--- src/rtl/array_multiplier.sv ---
// array_multiplier
// ----------------
// Unsigned WIDTH x WIDTH array multiplier. The product is formed by a grid of
// AND partial-product gates feeding rows of ripple half/full-adder cells, and
// is registered together with a valid flag once per clock.
//
// Ports:
//   clk        rising-edge clock for all state
//   rst        synchronous, active-high reset (clears product and out_valid)
//   in_valid   qualifies a/b for capture on this rising edge
//   a, b       unsigned operands, WIDTH bits each
//   product    registered a*b, 2*WIDTH bits; holds while no new pair arrives
//   out_valid  one-cycle pulse per accepted operand pair
//
// Handshake: a pair is accepted on every rising edge where in_valid=1 and
// rst=0; there is no ready/backpressure. The result appears on product with
// out_valid=1 exactly one cycle later, in order. Reset wins over in_valid.

module half_adder (
  input  logic x,
  input  logic y,
  output logic s,
  output logic c
);
  assign s = x ^ y;
  assign c = x & y;
endmodule

module full_adder (
  input  logic x,
  input  logic y,
  input  logic ci,
  output logic s,
  output logic co
);
  assign s  = x ^ y ^ ci;
  assign co = (x & y) | (ci & (x ^ y));
endmodule

module array_multiplier #(
  parameter int WIDTH = 4
) (
  input  logic               clk,
  input  logic               rst,
  input  logic               in_valid,
  input  logic [WIDTH-1:0]   a,
  input  logic [WIDTH-1:0]   b,
  output logic [2*WIDTH-1:0] product,
  output logic               out_valid
);

  logic [2*WIDTH-1:0] array_product;

  // Each row holds a WIDTH+1 bit sum: WIDTH sum bits plus the row carry-out as
  // MSB. Bit 0 of a row is final (it is product bit i); the upper WIDTH bits
  // are passed down and added to the next partial-product row, which is
  // shifted left by one relative to it.
  genvar i, j;
  generate
    for (i = 0; i < WIDTH; i++) begin : g_row
      logic [WIDTH:0]   row_sum;
      logic [WIDTH-1:0] pp;

      // pp[j] = a[j] & b[i]
      assign pp = a & {WIDTH{b[i]}};

      if (i == 0) begin : g_first
        assign row_sum = {1'b0, pp};
      end else begin : g_add
        logic [WIDTH-1:0] prev_hi;
        assign prev_hi = g_row[i-1].row_sum[WIDTH:1];

        // Carries live in per-cell scalars so the ripple chain is not a
        // vector that depends on its own bits.
        for (j = 0; j < WIDTH; j++) begin : g_col
          logic c_out;
          if (j == 0) begin : g_ha
            half_adder u_ha (
              .x (prev_hi[0]),
              .y (pp[0]),
              .s (row_sum[0]),
              .c (c_out)
            );
          end else begin : g_fa
            full_adder u_fa (
              .x  (prev_hi[j]),
              .y  (pp[j]),
              .ci (g_col[j-1].c_out),
              .s  (row_sum[j]),
              .co (c_out)
            );
          end
        end

        assign row_sum[WIDTH] = g_col[WIDTH-1].c_out;
      end
    end

    // Low product bits drop out of each row's LSB; the last row supplies the
    // top WIDTH+1 bits.
    for (i = 0; i < WIDTH - 1; i++) begin : g_low_bits
      assign array_product[i] = g_row[i].row_sum[0];
    end
  endgenerate

  assign array_product[2*WIDTH-1:WIDTH-1] = g_row[WIDTH-1].row_sum;

  // Output registers
  logic [2*WIDTH-1:0] product_d, product_q;
  logic               out_valid_d, out_valid_q;

  always_comb begin
    product_d   = product_q;
    out_valid_d = 1'b0;
    if (in_valid) begin
      product_d   = array_product;
      out_valid_d = 1'b1;
    end
  end

  always_ff @(posedge clk) begin
    if (rst) begin
      product_q   <= '0;
      out_valid_q <= 1'b0;
    end else begin
      product_q   <= product_d;
      out_valid_q <= out_valid_d;
    end
  end

  assign product   = product_q;
  assign out_valid = out_valid_q;

endmodule

--- config.mk ---
export PLATFORM = asap7
export DESIGN_NAME = array_multiplier
export DESIGN_NICKNAME = d
export VERILOG_FILES = /design/src/rtl/array_multiplier.sv
export SDC_FILE = /design/constraint.sdc
export NUM_CORES = 1
export LEC_CHECK = 0
export ABC_AREA = 0
export ABC_CLOCK_PERIOD_IN_PS = 750
export BUFFER_PORTS_ARGS = -buffer_cell BUFx3_ASAP7_75t_R
export CAP_MARGIN = 20
export CORE_MARGIN = 3
export CORE_UTILIZATION = 45
export CORNER = TC
export CTS_CLUSTER_SIZE = 12
export DETAILED_ROUTE_END_ITERATION = 8
export GPL_TIMING_DRIVEN = 1
export PLACE_DENSITY = 0.7
export SLEW_MARGIN = 20
export SYNTH_ARGS = -nofsm -noshare
export SYNTH_HDL_FRONTEND = slang
export SYNTH_HIERARCHICAL = 1
export SYNTH_MINIMUM_KEEP_SIZE = 0
export SYNTH_SLANG_ARGS = --single-unit
--- constraint.sdc ---
# times in ps, capacitances in fF
create_clock -name clk -period 750 [get_ports clk]
set_input_delay 150 -clock clk [delete_from_list [all_inputs] [get_ports clk]]
set_output_delay 150 -clock clk [all_outputs]
set_load 5 [all_outputs]
Yosys cells after proc, flatten, opt, wreduce, memory -nomap -nowiden
Cells that the tools add are included.
Widths: inputs -> output; s select.
{"block": "totals", "in_bits": 11, "register_bits": 9, "out_inout_bits": 9}
{"block": "classes", "muxes": 1, "bitwise_logic": 52}
{"cell": "$and 1x1->1", "count": 20}
{"cell": "$xor 1x1->1", "count": 20}
{"cell": "$and 4x4->4", "count": 4}
{"cell": "$or 1x1->1", "count": 8}
{"cell": "$mux 1", "count": 1}

Depth between registers and ports, before layout
Gate-level depths: netlist of the first run.
{"block": "logic_depth", "word_depth": 16, "mapped_depth": 18}

Hierarchy
Netlist of the first run, hierarchy kept.
{"module": "array_multiplier", "cells_per_inst": 61, "seq_area_each_um2": 2.624, "area_each_um2": 6.867, "n_inst": 1}
{"module": "full_adder", "cells_per_inst": 3, "seq_area_each_um2": 0.000, "area_each_um2": 0.350, "n_inst": 9}
{"module": "half_adder", "cells_per_inst": 2, "seq_area_each_um2": 0.000, "area_each_um2": 0.262, "n_inst": 3}

Least setup slack after synthesis of the first run
No wires, ideal clock.
{"block": "synth_path", "path_kind": "input to register", "startpoint": "in a[1]", "endpoint": "reg product_q[6], in the netlist product[6]", "path_stages": 18, "required_ps": 731.2, "path_slack_ps": 118.7, "arrival_ps": 612.6, "cell_sequence": "AND2x2 AND2x2 FAx1 INVx3 FAx1 INVx3 FAx1 INVx3 FAx1 INVx3 FAx1 INVx3 FAx1 INVx3 FAx1 INVx3 AND2x2 OA21x2"}
{"block": "synth_between", "elab_chain_len": 15}
{"element": "from (decl)", "line": "46", "source": "input logic [WIDTH-1:0] a,"}
{"element": "$and 4x4->4 *", "line": "65", "source": "assign pp = a & {WIDTH{b[i]}};"}
{"element": "$and 1x1->1 *", "line": "26", "source": "assign c = x & y;"}
{"element": "net g_row[1].g_add.g_col[0].c_out", "line": "76", "source": "logic c_out;"}
{"element": "$and 1x1->1 *", "line": "37", "source": "assign co = (x & y) | (ci & (x ^ y));"}
{"element": "$or 1x1->1 *", "line": "37"}
{"element": "net g_row[1].g_add.g_col[1].c_out", "line": "76"}
{"element": "$and 1x1->1 *", "line": "37"}
{"element": "$or 1x1->1 *", "line": "37"}
{"element": "net g_row[1].g_add.g_col[2].c_out", "line": "76"}
{"element": "(+1 left out)"}
{"element": "net g_row[1].row_sum[3]", "line": "61", "source": "logic [WIDTH:0] row_sum;"}
{"element": "(+2 left out)"}
{"element": "net g_row[2].row_sum[2]", "line": "61"}
{"element": "(+1 left out)"}
{"element": "$and 1x1->1", "line": "37"}
{"element": "$or 1x1->1 *", "line": "37"}
{"element": "net g_row[3].g_add.g_col[1].c_out", "line": "76"}
{"element": "$and 1x1->1 *", "line": "37"}
{"element": "$or 1x1->1 *", "line": "37"}
{"element": "net g_row[3].g_add.g_col[2].c_out", "line": "76"}
{"element": "$xor 1x1->1 *", "line": "36", "source": "assign s = x ^ y ^ ci;"}
{"element": "net array_product[6]", "line": "52", "source": "logic [2*WIDTH-1:0] array_product;"}
{"element": "to (signal assigned)", "line": "126", "source": "product_q <= product_d;"}
{"element": "to (decl)", "line": "109", "source": "logic [2*WIDTH-1:0] product_d, product_q;"}
Mark *: on every way through the listed nets, which the timed path passes. The rest lies on a longest branch.
A chain may end at the register's enable or synchronous reset.

Worst setup path in the final report of the first run
{"block": "layout_path", "startpoint": "in a[1]", "endpoint": "reg product_q[6], in the netlist product[6]"}
{"block": "layout_between", "elab_chain_len": 15}
{"element": "$and 4x4->4 *", "line": "65"}
{"element": "net g_row[0].pp[1]", "line": "62", "source": "logic [WIDTH-1:0] pp;"}
{"element": "$and 1x1->1 *", "line": "26"}
{"element": "net g_row[1].g_add.g_col[0].c_out", "line": "76"}
{"element": "$and 1x1->1 *", "line": "37"}
{"element": "$or 1x1->1 *", "line": "37"}
{"element": "net g_row[1].g_add.g_col[1].c_out", "line": "76"}
{"element": "$and 1x1->1 *", "line": "37"}
{"element": "(+1 left out)"}
{"element": "net g_row[1].g_add.g_col[2].c_out", "line": "76"}
{"element": "(+1 left out)"}
{"element": "net g_row[1].row_sum[3]", "line": "61"}
{"element": "(+2 left out)"}
{"element": "net g_row[2].row_sum[2]", "line": "61"}
{"element": "(+1 left out)"}
{"element": "$and 1x1->1", "line": "37"}
{"element": "$or 1x1->1 *", "line": "37"}
{"element": "net g_row[3].g_add.g_col[1].c_out", "line": "76"}
{"element": "$and 1x1->1 *", "line": "37"}
{"element": "$or 1x1->1 *", "line": "37"}
{"element": "net g_row[3].g_add.g_col[2].c_out", "line": "76"}
{"element": "$xor 1x1->1 *", "line": "36"}
{"element": "net array_product[6]", "line": "52"}
Marked as above.

==> results of run 1 <==
flip-flops by register name, summed over array words and instances (netlist names):
| signal | flops |
|---|---|
| product | 8 |
| out_valid | 1 |
worst min-delay path, delay by kind of cell, from the launching register on:
family	cells	cell delay, ps
AO/OA/AOI/OAI	1	23
flip-flops	1	52
AND/OR/NAND/NOR	1	11
power groups by stage:
stage	Combinational, mW	Clock, mW	Sequential [mW]
CTS	0.0257	0.0101	0.0173
detailed placement	0.0257	0	0.0177
global placement	0.0255	0	0.0177
global route	0.0266	0.0105	0.0173
finish	0.0253	0.00987	0.0172
floorplan	0.0209	0	0.0177
kinds of logic after synthesis:
group | after synthesis | share of synthesized area
buffers and inverters | 29 | 0.175
and+or+nand+nor | 35 | 0.283
DFF | 9 | 0.243
xor gates and xnor gates | 3 | 0.0486
AOI/OAI and AO/OA | 8 | 0.0756
other | 1 | 0.00405
adders and majority gates | 9 | 0.170
how the worst max path moves through the flow:
stage	from	to	slack, ps
after floorplan	a[1]	product[6]	119
after global placement	a[1]	product[6]	84
after detailed placement	a[1]	product[6]	82
after CTS	a[1]	product[6]	128
after global routing	a[0]	product[6]	110
final	a[1]	product[6]	130
final cells by class:
class | count | share of cell area
inverters | 28 | 0.129
repair buffers | 19 | 0.122
flip-flops and latches | 9 | 0.193
tie cells | 1 | 0.00322
clock buffers | 4 | 0.0214
multi-input cells | 55 | 0.459
well taps | 34 | 0.0729
per-layer routing:
metal,wire length (µm),global-route usage,vias to the layer above
M4,23,0.0129,9
M7,0,0,-
M5,15,0.0173,0
M6,0,0,0
M1,-,-,281
M2,66,0.0371,321
M3,69,0.0306,22
through the flow:
step           worst slack (ps)  utilization  total power [mW]  hold WS (ps)  area, µm²
2_1_floorplan               119            -            0.0386          70.6       10.8
3_3_place_gp               84.0        0.597            0.0432          72.1       13.3
3_5_place_dp               82.4        0.597            0.0434          72.3       13.3
4_1_cts                     128        0.610            0.0531          72.4       13.6
5_1_grt                     110        0.610            0.0544          74.0       13.6
6_report                    130        0.610            0.0524          71.8       13.6
placed cells by master (no fill, tap or decap):
| cell type | instances |
|---|---|
| AND2x2 | 26 |
| BUFx3 | 19 |
| INVx3 | 18 |
| INVx1 | 10 |
| FAx1 | 9 |
| DFFHQNx1 | 9 |
| NOR2x1 | 8 |
| OA21x2 | 8 |
| BUFx2 | 4 |
| XOR2x1 | 3 |
| AND3x1 | 1 |
| TIELOx1 | 1 |
==> metrics.txt, run 1 <==
status=complete, no violations; Clock power frac=0.189; hpwl dp=164 µm; root buffer cell=BUFx2; DP Cell Count=146; share of layout cells above drive strength 1=0.647; Buffers on Ports=19; count leader, synth=AND2x2; class of the worst hold path=reg2reg; Slew Limit Fails=0; Post-CTS Hold Buffers=0; Avg Cell Area, Syn=0.115 µm²; Die Ht=10.9 µm; Clock Sinks=9; Post-DRT Antenna Nets=0; die footprint=119 µm²; Post-Synthesis Cell Area=10.8 µm²; DR pass1 iterations=2; die width=10.9 µm; GR Overflow Total=0; Rows=17; depth of the most critical reg-to-reg path=2; peak supply drop=0.00101 V; total power divided by cell area=3850 nW/µm²; reg2reg setup slack=647 ps; routed len/inst=1.16 µm; CTS max path bufs=2; RSZ-0062 raised after global routing=false; Pleak=12.1 nW; top post-synthesis cells by count=AND2x2, INVx3, INVx1, DFFHQNx1, FAx1; Combinational Power Share=0.482; GPL Wtd Cong=0.498; routed vias=633; Yosys top cell area share=0.243; Slowest cell on crit path=FAx1; Crit. path cell count=19; area taken by multi-input logic gates=6.24 µm²; Rel. slew slack=0.800; biggest cell delay along the critical path=61 ps; Yosys cell types=11; CTS tree=done; internal power=0.0336 mW; vias per cell=4.22; Top delay family on crit path=adder cells; CP endpoint kind=register; worst path bufs/invs=8; worst-margin pin slew=64.1 ps; Crit path required time=776 ps; Initial Util=0.484; Ant. Diodes=0; Net Sw Frac=0.358; Hold Vio Cnt, Final=0; first-pass GRT wire length=295 µm; Initial DRC Count=12; Clock Skew=0 ps; top_reg_cell synth=DFFHQNx1; cell depth of the worst min-delay path=2; CP Max Fanout=4; # DRC=0; area taken by flip-flops and latches=2.62 µm²; max_cap viols=0; CP arrival=645 ps; worst-skew pair later-pin latency=38 ps; Sum Neg Setup Slack=0 ps; WL final=174 µm; Post-CTS Setup Bufs=0; Cells after Synth=94; core area=22.3 µm²; CTS resizes=0; cell taking the most area after synthesis=DFFHQNx1; CP cell instances=BUFx3 -> AND2x2 -> AND2x2 -> FAx1 -> INVx3 -> FAx1 -> INVx3 -> FAx1 -> INVx3 -> FAx1 -> INVx3 -> FAx1 -> INVx3 -> FAx1 -> INVx3 -> FAx1 -> INVx3 -> AND2x2 -> OA21x2; reg-to-reg critical path startpoint=product[2]; switching power=0.0188 mW; fmax=1.61 GHz; Tmin final=620 ps; Reg clk slew, reported paths=17 ps; Hold EP=product[1]; post-synthesis sequential area ratio=0.243; Area Overhead vs Synth=25.9%; register bit total from synthesis=9; Synthesized Nets=114; vias in the first global route=648; CP Launch Type=primary input; fraction of registers with async set/reset=0; pin count of the biggest net entering global routing=18; Non-Filler Instances=150; FILL cells=152; CTS Buf Count=3; Final setup viols=0; final-stage net count=137; HP Start=product[1]; top cells by area, synth=DFFHQNx1, AND2x2, FAx1, INVx3, OA21x2; Setup Crit Path Kind=in2reg; warning count from the yosys run=44; CTS H-tree lvls=1; sequential power share=0.329; reg-to-reg endpoint=product[2]; Ports=20; Tot GR Track Use=0.0196; fin crit share=0.826
Power figures use the tool's default switching activity.
==> run 2, diff against run 1 <==
Settings changed: ABC_CLOCK_PERIOD_IN_PS 750 to 580.
Clock period 750 ps to 580 ps, I/O delays scaled along.
==> run 2 against run 1 <==
First-iteration DRC count stayed put; critical path type unchanged; non-clock buffer count rose by 15; worst hold slack better by 0.39 ps.
==> metrics.txt, run 2 (synthesized netlist as in run 1, its figures left out) <==
class of the worst hold path=reg2reg; Post-CTS Hold Buffers=0; CTS H-tree lvls=1; Ports=20; first-pass GRT wire length=322 µm; Clock Skew=0 ps; core area=22.3 µm²; Die Ht=10.9 µm; commonest non-fill, non-tap cell in the layout=BUFx3; Reg clk slew, reported paths=17 ps; worst-margin pin slew=64.4 ps; fin crit share=0.999; routed vias=662; Buffers on Ports=19; Area Overhead vs Synth=42.6%; GR Overflow Total=0; CP Launch Type=primary input; max_cap viols=0; Placed Area=14.8 µm²; Crit path required time=606 ps; Clock Sinks=9; Pleak=14.5 nW; CTS tree=done; overall power=0.0738 mW; DR pass1 iterations=2; Initial Util=0.484; Final setup viols=0; fmax=1.73 GHz; CP endpoint kind=register; final-stage net count=152; pin count of the biggest net entering global routing=18; Tmin final=580 ps; vias per cell=4.01; Hold Vio Cnt, Final=0; root buffer cell=BUFx2; WL final=185 µm; Fin Hold WS=72.2 ps; CTS max path bufs=2; status=complete, no violations; CP arrival=606 ps; routed len/inst=1.12 µm; Initial DRC Count=12; Tot GR Track Use=0.0211; Rel. slew slack=0.799; Post-DRT Antenna Nets=0; total power divided by cell area=4790 nW/µm²; PnR worst setup slack=0.465 ps; Post-CTS Setup Bufs=0; most frequent cells in the layout=BUFx3, AND2x2, INVx3; peak supply drop=0.00229 V; CTS Buf Count=3; RSZ-0062 raised after global routing=true; Sum Neg Setup Slack=0 ps; worst-skew pair later-pin latency=38 ps; die footprint=119 µm²; vias in the first global route=738; hpwl dp=173 µm; Ant. Diodes=0; GPL Wtd Cong=0.491; Rows=17; die width=10.9 µm; # DRC=0; CP Max Fanout=3; share of layout cells above drive strength 1=0.687; number of flip-flops in the largest register=8; Setup Crit Path Kind=in2reg; dpl ws=-58.1 ps; Post-Layout Inst Area=15.4 µm²; Slew Limit Fails=0
==> run 2: cell count changes in the layout (fill, tap and decap cells not counted) <==
cell     previous run  this run
AND2x2             26        23
AND2x4              0         3
BUFx12f             0         1
BUFx3              19        30
BUFx4f              0         1
BUFx6f              0         2
==> run 2: final timing paths <==
check,from,end,slack [ps],depth (start not counted)
worst max-delay path,b[0],product[6],0.5,21
worst min-delay path,product[3],product[3],72,2
worst max register to register,product[7],product[7],473,2
worst min register to register,product[3],product[3],72,2
==> run 2: area by class of cell <==
cell class                      count  area, µm²
Tie cell                            1     0.0437
Multi-Input combinational cell     55       6.42
Sequential cell                     9       2.62
Inverter                           28       1.75
Tap cell                           34      0.991
Fill cell                         142       6.90
Timing Repair Buffer               34       3.30
Clock buffer                        4      0.292
==> run 2: per-stage QoR <==
stage,instances,util
floorplan,94,-
global placement,161,0.663
detailed placement,161,0.663
CTS,165,0.691
global route,165,0.691
finish,165,0.691
==> run 2: critical path: stages <==
cell and delay (ps):
BUFx12f 13, AND2x4 18, AND2x4 19, FAx1 28
INVx3 12, FAx1 30, INVx3 12, FAx1 50
BUFx3 25, INVx3 7, FAx1 42, BUFx3 25
INVx3 7, FAx1 29, INVx3 12, FAx1 30
INVx3 13, FAx1 62, INVx3 12, AND2x2 20
OA21x2 20
==> run 2: report_power, final <==
part           total (mW)  internal [mW]  switching, mW
Combinational      0.0385         0.0202         0.0183
Sequential         0.0223         0.0211        0.00118
Clock              0.0130        0.00696        0.00607
==> run 2: what timing repair did <==
action	4_1_cts	5_1_grt
endpoints found under the setup margin	1	1
gates resized for setup	8	0
pin swaps	11	2
==> run 2: layer usage <==
metal	global-route usage	vias up	routed length, µm
M7	0	-	0
M1	-	310	-
M2	0.0371	315	67
M6	0	0	0
M5	0.0157	0	14
M4	0.0129	10	23
M3	0.0386	27	79
